==> config.mk <==
export PLATFORM = asap7
export DESIGN_NAME = alu_cmd_seq
export DESIGN_NICKNAME = d
export VERILOG_FILES = /design/src/rtl/alu_mem_pkg.sv /design/src/rtl/alu_cmd_seq.sv
export SDC_FILE = /design/constraint.sdc
export NUM_CORES = 1
export LEC_CHECK = 0
export ABC_CLOCK_PERIOD_IN_PS = 200
export BUFFER_PORTS_ARGS = -buffer_cell BUFx2_ASAP7_75t_R
export CAP_MARGIN = 30
export CORE_ASPECT_RATIO = 1.5
export CORE_MARGIN = 2
export CORE_UTILIZATION = 52
export CORNER = BC
export CTS_CLUSTER_SIZE = 8
export DETAILED_ROUTE_END_ITERATION = 10
export PLACE_DENSITY_LB_ADDON = 0.08
export SKIP_LAST_GASP = 1
export SYNTH_ARGS = -nofsm -noshare
export SYNTH_HDL_FRONTEND = slang
export SYNTH_SLANG_ARGS = --single-unit
==> constraint.sdc <==
# times in ps, capacitances in fF
create_clock -name clk -period 200 [get_ports clk]
set_input_delay 10 -clock clk [delete_from_list [all_inputs] [get_ports clk]]
set_output_delay 10 -clock clk [all_outputs]
set_load 0.5 [all_outputs]
==> src/rtl/alu_mem_pkg.sv <==
// Shared definitions for the ALU command sequencer.
//   - Register map of the memory-mapped ALU (operand A, operand B, opcode,
//     execute strobe register).
//   - Sequencer state type.
//   - Opcode width.
package alu_mem_pkg;

    localparam int OP_WIDTH = 3;

    localparam int A_REG    = 0;
    localparam int B_REG    = 1;
    localparam int OP_REG   = 2;
    localparam int EXEC_REG = 3;

    typedef enum logic [2:0] {
        IDLE     = 3'd0,
        WR_A     = 3'd1,
        WR_B     = 3'd2,
        WR_OP    = 3'd3,
        WR_EXEC  = 3'd4,
        WAIT     = 3'd5,
        CLR_EXEC = 3'd6,
        RESP     = 3'd7
    } seq_state_e;

endpackage

==> src/rtl/alu_cmd_seq.sv <==
// ALU command sequencer.
// Accepts one command (A, B, opcode), programs a memory-mapped ALU with
// four single-cycle writes, waits ALU_LATENCY cycles, captures the result,
// clears the execute register and presents the result until it is consumed.
// Only one command is in flight at a time.
//
// state    | meaning
// ---------+---------------------------------------------------------
// IDLE     | ready for a command (cmd_ready=1)
// WR_A     | write operand A to A_REG
// WR_B     | write operand B to B_REG
// WR_OP    | write zero-extended opcode to OP_REG
// WR_EXEC  | write 1 to EXEC_REG, load wait counter
// WAIT     | ALU_LATENCY cycles; result captured on the leaving edge
// CLR_EXEC | write 0 to EXEC_REG
// RESP     | rsp_valid=1, held until rsp_ready is sampled high
//
// Ports:
//   clk, reset                      clock, synchronous active-high reset
//   cmd_valid/cmd_ready             command handshake
//   cmd_a, cmd_b, cmd_op            command operands and opcode
//   mem_wr, mem_addr, mem_wdata     memory write port toward the ALU
//   alu_res                         ALU result input
//   rsp_valid/rsp_ready, rsp_data   response handshake and captured result
//   busy                            high in every state except IDLE
module alu_cmd_seq
    import alu_mem_pkg::*;
#(
    parameter int DATA_WIDTH  = 8,
    parameter int ADDR_WIDTH  = 8,
    parameter int ALU_LATENCY = 2
) (
    input  logic                    clk,
    input  logic                    reset,
    input  logic                    cmd_valid,
    output logic                    cmd_ready,
    input  logic [DATA_WIDTH-1:0]   cmd_a,
    input  logic [DATA_WIDTH-1:0]   cmd_b,
    input  logic [OP_WIDTH-1:0]     cmd_op,
    output logic                    mem_wr,
    output logic [ADDR_WIDTH-1:0]   mem_addr,
    output logic [DATA_WIDTH-1:0]   mem_wdata,
    input  logic [2*DATA_WIDTH-1:0] alu_res,
    output logic                    rsp_valid,
    input  logic                    rsp_ready,
    output logic [2*DATA_WIDTH-1:0] rsp_data,
    output logic                    busy
);

    // Counter is loaded with LATENCY-1 so WAIT spans exactly ALU_LATENCY cycles.
    localparam logic [3:0] WAIT_LOAD = 4'(ALU_LATENCY - 1);

    seq_state_e              state_q, state_d;
    logic [3:0]              wait_cnt_q, wait_cnt_d;
    logic [DATA_WIDTH-1:0]   a_q, b_q;
    logic [OP_WIDTH-1:0]     op_q;
    logic [2*DATA_WIDTH-1:0] rsp_data_q, rsp_data_d;
    logic                    accept;

    assign accept = cmd_valid && (state_q == IDLE);

    always_ff @(posedge clk) begin
        if (reset) begin
            state_q    <= IDLE;
            wait_cnt_q <= 4'd0;
            rsp_data_q <= '0;
            a_q        <= '0;
            b_q        <= '0;
            op_q       <= '0;
        end else begin
            state_q    <= state_d;
            wait_cnt_q <= wait_cnt_d;
            rsp_data_q <= rsp_data_d;
            if (accept) begin
                a_q  <= cmd_a;
                b_q  <= cmd_b;
                op_q <= cmd_op;
            end
        end
    end

    always_comb begin
        state_d    = state_q;
        wait_cnt_d = wait_cnt_q;
        rsp_data_d = rsp_data_q;
        mem_wr     = 1'b0;
        mem_addr   = '0;
        mem_wdata  = '0;
        rsp_valid  = 1'b0;
        cmd_ready  = 1'b0;

        unique case (state_q)
            IDLE: begin
                cmd_ready = 1'b1;
                if (cmd_valid) state_d = WR_A;
            end
            WR_A: begin
                mem_wr    = 1'b1;
                mem_addr  = ADDR_WIDTH'(A_REG);
                mem_wdata = a_q;
                state_d   = WR_B;
            end
            WR_B: begin
                mem_wr    = 1'b1;
                mem_addr  = ADDR_WIDTH'(B_REG);
                mem_wdata = b_q;
                state_d   = WR_OP;
            end
            WR_OP: begin
                mem_wr    = 1'b1;
                mem_addr  = ADDR_WIDTH'(OP_REG);
                mem_wdata = DATA_WIDTH'(op_q);
                state_d   = WR_EXEC;
            end
            WR_EXEC: begin
                mem_wr     = 1'b1;
                mem_addr   = ADDR_WIDTH'(EXEC_REG);
                mem_wdata  = DATA_WIDTH'(1);
                wait_cnt_d = WAIT_LOAD;
                state_d    = WAIT;
            end
            WAIT: begin
                if (wait_cnt_q == 4'd0) begin
                    rsp_data_d = alu_res;
                    state_d    = CLR_EXEC;
                end else begin
                    wait_cnt_d = wait_cnt_q - 4'd1;
                end
            end
            CLR_EXEC: begin
                mem_wr    = 1'b1;
                mem_addr  = ADDR_WIDTH'(EXEC_REG);
                mem_wdata = '0;
                state_d   = RESP;
            end
            RESP: begin
                rsp_valid = 1'b1;
                if (rsp_ready) state_d = IDLE;
            end
            default: state_d = IDLE;
        endcase
    end

    assign rsp_data = rsp_data_q;
    assign busy     = (state_q != IDLE);

endmodule

[After elaboration in Yosys (flattened, before gate mapping)]
Cells that the tools add are included.
Cells by class
  mux-type cells: 11
  equality and inequality tests: 11
  reductions and logical operators: 10
  $add $sub $neg: 1
Operator list (number)
  $pmux W8 S4: 1
  $pmux W3 S8: 1
  $eq A3 B3 Y1 const B: 4
  $mux W3: 3
  $ne A2 B2 Y1 const B: 4
  $pmux W4 S2: 1
  $eq A3 B2 Y1 const B: 2
  $pmux W2 S3: 1
  $reduce_or A5 Y1: 1
  $logic_not A4 Y1: 1
  $mux W4: 1
  $reduce_and A2 Y1: 2
  $sub A4 B1 Y4 const B: 1
  $eq A3 B1 Y1 const B: 1
  $logic_not A3 Y1: 1
  $mux W1: 3
  $reduce_and A3 Y1: 1
  $reduce_bool A3 Y1: 1
  $reduce_bool A2 Y1: 1
  $reduce_or A2 Y1: 1
  $logic_and A1 B1 Y1: 1
Word-level totals
  bits in registers: 42
  logic and storage cells: 39

[Depth between registers and ports, before layout]
Gate-level depths: netlist of the first run.
  word-level depth: 3
  depth in mapped cells: 9
  gate-level depth less buffers: 6

[Least setup slack after synthesis of the first run]
OpenSTA, ideal clock, no wires.
  path type: reg-to-reg
  start point: reg state_q[0]
  end point: reg b_q[7]
  cell stages (with the launch flop): 10
  path buffers: 3
  data arrival time: 160.9 ps
  setup slack: 23.9 ps
  cell sequence: DFFHQNx1 -> BUFx6f -> INVx6 -> OR3x1 -> BUFx6f -> INVx8 -> NAND2x2 -> BUFx12f -> NAND2x1 -> OA211x2
On the way
  word-level cells in the longest chain between the ends: 2
RTL lines
  start, declared: RTL line alu_cmd_seq.sv:53  | seq_state_e state_q, state_d;
  start signal, assigned: RTL line alu_cmd_seq.sv:71  | state_q <= state_d;
  $logic_not A3 Y1: RTL line alu_cmd_seq.sv:60  | assign accept = cmd_valid && (state_q == IDLE);
  $logic_and A1 B1 Y1: RTL line alu_cmd_seq.sv:60
  end signal, assigned: RTL line alu_cmd_seq.sv:76  | b_q <= cmd_b;
  end, declared: RTL line alu_cmd_seq.sv:55  | logic [DATA_WIDTH-1:0] a_q, b_q;
Every way passes these cells.
A chain may end at the register's enable or synchronous reset.

[Worst setup path in the final report of the first run]
  start point: reg state_q[0]
  end point: out mem_wdata[0]
On the way
  word-level cells in the longest chain between the ends: 2
RTL lines
  $eq A3 B3 Y1, or another cell as far along: RTL line alu_cmd_seq.sv:92  | unique case (state_q)
  $pmux W8 S4 *: RTL line alu_cmd_seq.sv:92
  end, declared: RTL line alu_cmd_seq.sv:42  | output logic [DATA_WIDTH-1:0] mem_wdata,
Mark *: on every way between the ends. The rest lies on a longest branch, timed or not.

==> results of run 1 <==
==> layer usage <==
metal  wire [um]  global-route usage (%)
M2           234                    11.1
M3           373                    14.2
M4            62                    2.84
M5            45                    2.73
M6             0                       0
M7             0                       0
==> cells in the final DEF, fill, tap and decap left out, types with 2 or more instances in the layout <==
cell      netlist  layout
AND2x2          6       6
AND3x1          4       4
AO21x1         10      10
AOI211x1        2       2
BUFx2          17     145
BUFx3           4       8
BUFx6f          3       2
DFFHQNx1       42      41
INVx1          29      29
NAND2x1        36      35
NAND2x2         1       3
NOR2x1          4       4
OA211x2        41      41
OA21x2          9       9
OAI22x1         5       5
OR3x1           5       4
OR5x1           4       4
TIELOx1         1       6
==> worst paths after layout <==
check | from | end | slack, ps
worst max-delay path | state_q[0] | mem_wdata[0] | 6
worst min-delay path | reset | wait_cnt_q[2] | 3
worst max register to register | state_q[2] | rsp_data[13] | 23
worst min register to register | wait_cnt_q[3] | wait_cnt_q[3] | 49
==> cells by family (layout without fill, tap and decap cells) <==
kind of cell	after synthesis	count (layout)
AO/OA/AOI/OAI	68	68
AND/OR/NAND/NOR	64	65
buffers and inverters	57	189
flip-flops	42	42
other	1	6
==> registers in the layout, summed over array words and instances, names as in the netlist <==
signal	cells
wait_cnt_q	4
state_q	3
b_q	8
op_q	3
a_q	8
rsp_data	16
==> power by group through the flow <==
stage / combinational (mW) / clock, mW / sequential [mW]
6_report: 0.226 / 0.256 / 0.370
3_3_place_gp: 0.188 / 0 / 0.382
2_1_floorplan: 0.157 / 0 / 0.380
3_5_place_dp: 0.188 / 0 / 0.382
4_1_cts: 0.221 / 0.258 / 0.370
5_1_grt: 0.237 / 0.266 / 0.372
==> cell type report <==
| cell class | instances | area share [%] |
|---|---|---|
| Tap cell | 66 | 4.56 |
| Timing Repair Buffer | 150 | 26.5 |
| Clock buffer | 8 | 2.73 |
| Multi-Input combinational cell | 133 | 32.9 |
| Inverter | 31 | 3.63 |
| Tie cell | 6 | 0.622 |
| Sequential cell | 42 | 29.1 |
==> critical path: cells and delay by family, from the launching register on <==
| family | cells | cell delay (ps) |
|---|---|---|
| flops | 1 | 57 |
| buf+inv | 3 | 39 |
| simple gates | 2 | 31 |
| compound gates | 1 | 15 |
==> what timing repair did <==
action,4_1_cts,5_1_grt
pin swaps,0,1
endpoints found under the setup margin,6,10
setup buffers,0,1
gates resized for setup,3,3
hold buffers,70,2
endpoints found under the hold margin,38,2
cloned,0,1
==> Yosys cell counts, types with 4 or more instances <==
cell / n
AND2x2: 6
AND3x1: 4
AO21x1: 10
BUFx2: 17
BUFx3: 4
DFFHQNx1: 42
INVx1: 29
NAND2x1: 36
NOR2x1: 4
OA211x2: 41
OA21x2: 9
OAI22x1: 5
OR3x1: 5
OR5x1: 4
==> metrics by stage <==
| step | std cells | TNS, ps | hold slack, ps |
|---|---|---|---|
| after floorplan | 237 | 0 | 6.35 |
| after global placement | 354 | 0 | 24.2 |
| after detailed placement | 354 | 0 | 24.3 |
| after CTS | 432 | -3.67 | 0.0913 |
| after global routing | 436 | 0 | 1.92 |
| final | 436 | 0 | 2.50 |
==> metrics.md, run 1 <==
| Metric | Value |
|---|---|
| Syn. warnings | 1 |
| Largest area contributor in the netlist | DFFHQNx1 |
| Slack of the critical path | 6.30 ps |
| Syn Inst Count | 232 |
| R2R depth | 5 |
| Flop and latch count out of synthesis | 42 |
| Main synth FF type | DFFHQNx1 |
| Final nets | 408 |
| Worst Skew | 2.96 ps |
| IO buf count | 68 |
| Area delta synth->final | 41.2% |
| Post-synthesis compound-gate area fraction | 26.0% |
| XOR/XNOR share of the synthesized area | 0% |
| Final core utilization | 77.6% |
| Net switching power | 0.229 mW |
| Share of the synthesized area in the top cell type | 41.0% |
| CTS tree | built |
| Tcrit/Tclk final | 96.8% |
| Sw frac | 26.8% |
| Core Region | 54.4 um2 |
| Outcome | finished, final reports clean |
| I/O pin cnt | 75 |
| Setup Crit Path Kind | register to primary output |
| Main combinational cell family by area after synthesis | compound AO/OA/AOI/OAI gates |
| GPL Wtd Cong | 0.539 |
| Internal power component | 0.624 mW |
| Routed wire per std cell | 1.64 um |
| Share of cells above drive strength 1 | 60.0% |
| Reg power frac | 43.4% |
| VDD IR-drop max | 5.66 mV |
| Ys async rst share | 0% |
| Starting Density | 54.9% |
| Clock Latency Late Sink | 40 ps |
| Total wire length | 716 um |
| Slowest stage cell, crit path | DFFHQNx2 |
| Placed Instance Area | 35.4 um2 |
| Footprint of the multi-input gates | 13.9 um2 |
| 1st-iter DRT viols | 58 |
| Avg Vias per Cell | 5.86 |
| Overall Power | 0.852 mW |
| RSZ-0062 raised after global routing | no |
| P per Cell Area | 20200 mW/mm2 |
| CP arrival | 184 ps |
| Leakage | 26.0 nW |
| Antenna cells | 0 |
| Comb power frac | 26.5% |
| Mean post-synth cell area | 0.129 um2 |
| Detailed-route DRC error count | 0 |
| Post-Syn Area | 29.9 um2 |
| Final Hold Fails | 0 |
| Die height | 13.3 um |
| Die area | 135 um2 |
| DR vias | 2557 |
| Die W | 10.2 um |
| CTS clk-pin slew, worst paths | 28 ps |
| Via count of the first global-routing pass | 2566 |
| Netlist cell types | 27 |
| Crit path required time | 190 ps |
| Rel. slew slack | 75.6% |
| CTS sink count | 42 |
| Crit. End Element | primary output |
| Final setup vio count | 0 |
| Simple-Gate Fraction of Synth Area | 19.7% |
| Place WS | 6.63 ps |
| First-pass GRT wire length | 1.15 mm |
| Drt first pass iters | 4 |
| Crit path time final | 194 ps |
| Cell Rows | 33 |
| Max Buffers Root-to-Sink | 2 |
| Pins Over Slew Limit | 0 |
| Crit-path max FO | 7 |
| Sequential fraction of the synthesis area | 41.0% |
| Largest net degree at the start of global routing | 34 |
| CTS Root Cell | BUFx2 |
| TritonCTS buffer count | 5 |
| Clock network power share | 30.0% |
| Max cap viols | 0 |
| Ranking of synthesized cells by area | DFFHQNx1 (41%), OA211x2 (16%), NAND2x1 (11%), INVx1 (4.2%), BUFx2 (4.1%) |
| All-Layer GR Usage | 6.39% |
| Critical-path cell list | INVx6 > BUFx3 > AND3x1 > OR3x1 > OA21x2 > BUFx2 |
| Fmax | 5160 MHz |
| Layout fillers | 284 |
| # H-tree levels | 2 |
| Startpoint Class | register |
| Slowest Stage Delay on Critical Path | 57 ps |
| Hold depth | 4 |
| Final Cell Area | 42.2 um2 |
| Slew @ Worst Pin | 78.0 ps |
| Min-delay worst type | input port to register |
| Antenna Violating Nets Remaining | 0 |
| GRT overflow | 0 |
| Register area | 12.3 um2 |
| Adder-cell area share of the yosys netlist | 0% |
| DP Wirelength | 494 um |
No activity file was read; power rests on OpenSTA's default activity.
==> run 2: changes to the inputs <==
--- a/config.mk
+++ b/config.mk
@@ -7,14 +7,14 @@
 export LEC_CHECK = 0
 export ABC_CLOCK_PERIOD_IN_PS = 200
 export BUFFER_PORTS_ARGS = -buffer_cell BUFx2_ASAP7_75t_R
-export CAP_MARGIN = 30
+export CAP_MARGIN = 15
 export CORE_ASPECT_RATIO = 1.5
 export CORE_MARGIN = 2
 export CORE_UTILIZATION = 52
 export CORNER = BC
 export CTS_CLUSTER_SIZE = 8
 export DETAILED_ROUTE_END_ITERATION = 10
-export PLACE_DENSITY_LB_ADDON = 0.08
+export PLACE_DENSITY = 0.84
 export SKIP_LAST_GASP = 1
 export SYNTH_ARGS = -nofsm -noshare
 export SYNTH_HDL_FRONTEND = slang
==> run 2 against run 1 <==
Effect of this change:
- flip-flop and latch count unchanged
- critical endpoint is now mem_wr
- hold slack improved by 1.4 ps
- maximum frequency decreased by 1.1%
- die area unchanged
- clock-buffer cell count decreased by 1
- non-clock buffer count increased by 1
- register-to-register slack got worse by 7 ps
- combinational power about the same
- core utilization decreased by 0.56 points
==> metrics.md, run 2 (synthesized netlist as in run 1, its figures left out) <==
| Metric | Value |
|---|---|
| Outcome | finished, final reports clean |
| Tcrit/Tclk final | 97.9% |
| Fmax | 5100 MHz |
| Commonest non-fill, non-tap cell in the layout | BUFx2 |
| Final setup vio count | 0 |
| CTS sink count | 42 |
| Placed cells | 355 |
| First-pass GRT wire length | 1.19 mm |
| Crit-path max FO | 3 |
| CTS Root Cell | BUFx2 |
| Slowest Stage Delay on Critical Path | 56 ps |
| Max cap viols | 0 |
| Final TNS setup | 0 ps |
| DR vias | 2633 |
| Slowest stage cell, crit path | DFFHQNx2 |
| GRT overflow | 0 |
| P per Cell Area | 18900 mW/mm2 |
| Startpoint Class | register |
| Die height | 13.3 um |
| R2R depth | 5 |
| Final nets | 409 |
| Starting Density | 54.9% |
| Die area | 135 um2 |
| # H-tree levels | 2 |
| Critical-path cell list | INVx6 > OR3x1 > BUFx3 > OA21x2 > BUFx2 |
| Core Region | 54.4 um2 |
| GPL Wtd Cong | 0.532 |
| Via count of the first global-routing pass | 2527 |
| VDD IR-drop max | 4.37 mV |
| Crit path time final | 196 ps |
| All-Layer GR Usage | 6.80% |
| CTS clk-pin slew, worst paths | 29 ps |
| RSZ-0062 raised after global routing | no |
| Max FFs per register | 16 |
| Crit path required time | 190 ps |
| Reg2reg setup slack | 15 ps |
| Detailed-route DRC error count | 0 |
| Slew @ Worst Pin | 77.2 ps |
| Largest net degree at the start of global routing | 33 |
| Share of cells above drive strength 1 | 59.8% |
| Avg Vias per Cell | 6.03 |
| DP Wirelength | 513 um |
| Max Buffers Root-to-Sink | 2 |
| Crit. End Element | primary output |
| Setup Crit Path Kind | register to primary output |
| Min-delay worst type | input port to register |
| Antenna cells | 0 |
| Pins Over Slew Limit | 0 |
| CTS tree | built |
| Routed wire per std cell | 1.76 um |
| Hold depth | 4 |
| I/O pin cnt | 75 |
| Rel. slew slack | 75.9% |
| Total wire length | 768 um |
| IO buf count | 68 |
| TritonCTS buffer count | 5 |
| Highest-count cells in the layout ignoring fill and taps | BUFx2 (146), OA211x2 (41), DFFHQNx1 (41) |
| CP endpoint | mem_wr |
| 1st-iter DRT viols | 69 |
| RR Startpoint | state_q[0] |
| Worst Skew | 2.87 ps |
| Cell Rows | 33 |
| Drt first pass iters | 4 |
| Final Hold Fails | 0 |
| Final Instance Count excl. Fillers | 437 |
| Clock Latency Late Sink | 40 ps |
| CP arrival | 186 ps |
| Die W | 10.2 um |
| Area delta synth->final | 40.2% |
| CP Launch Point | state_q[0] |
| Critical R2R Capture | op_q[0] |
| Layout fillers | 271 |
| Leakage | 25.6 nW |
| Antenna Violating Nets Remaining | 0 |
## run 2: worst max-delay path: cells and delay by family (launching register included)
| family | cells | cell delay (ps) |
|---|---|---|
| buffers and inverters | 3 | 41 |
| DFF | 1 | 56 |
| AOI/OAI and AO/OA | 1 | 13 |
| and+or+nand+nor | 1 | 35 |
## run 2: layout make-up
type	count	area (um2)	share of cell area, %
clock inverters	1	0.102	0.244
inverters	31	1.53	3.65
repair buffers	151	11.3	26.9
clock buffers	7	0.671	1.60
flip-flops and latches	42	12.3	29.3
tie cells	6	0.262	0.627
well taps	66	1.92	4.59
multi-input cells	133	13.9	33.1
## run 2: through the flow
stage / total power [mW] / instance area (um2) / hold WS (ps) / worst slack (ps) / utilization, %
detailed placement: 0.572 / 35.5 / 25.4 / 6.87 / 65.3
global route: 0.808 / 41.9 / 4.52 / 0.884 / 77.0
floorplan: 0.536 / 30.1 / 6.35 / 23.9 / -
finish: 0.790 / 41.9 / 3.92 / 4.11 / 77.0
global placement: 0.570 / 35.5 / 25.1 / 8.55 / 65.3
CTS: 0.783 / 41.6 / 0.0760 / 4.06 / 76.6
## run 2: timing repair
action	4_1_cts	5_1_grt
setup buffers	0	1
endpoints found under the hold margin	38	1
gates cloned	0	1
gates resized for setup	5	0
pin swaps	0	1
setup endpoints to repair	6	4
hold buffers	71	1
## run 2: where the power goes
part / switching (mW) / internal [mW]
logic: 0.103 / 0.125
registers: 0.0185 / 0.352
clock network: 0.113 / 0.0788
total: 0.234 / 0.556
## run 2: routing by layer
layer  wire [um]  share of wire (%)  GRT usage [%]
M2           225                 29           11.4
M3           414                 54           15.2
M4            73                9.5           3.21
M5            54                7.0           3.15
M6             0                  0              0
M7             0                  0              0
## run 2: worst min-delay path by stage
stage	startpoint	end	slack (ps)
final	reset	wait_cnt_q[2]	4
after global routing	reset	wait_cnt_q[2]	5
after CTS	alu_res[10]	rsp_data[10]	0.08
after detailed placement	reset	wait_cnt_q[2]	25
after global placement	reset	wait_cnt_q[2]	25
after floorplan	reset	wait_cnt_q[1]	6
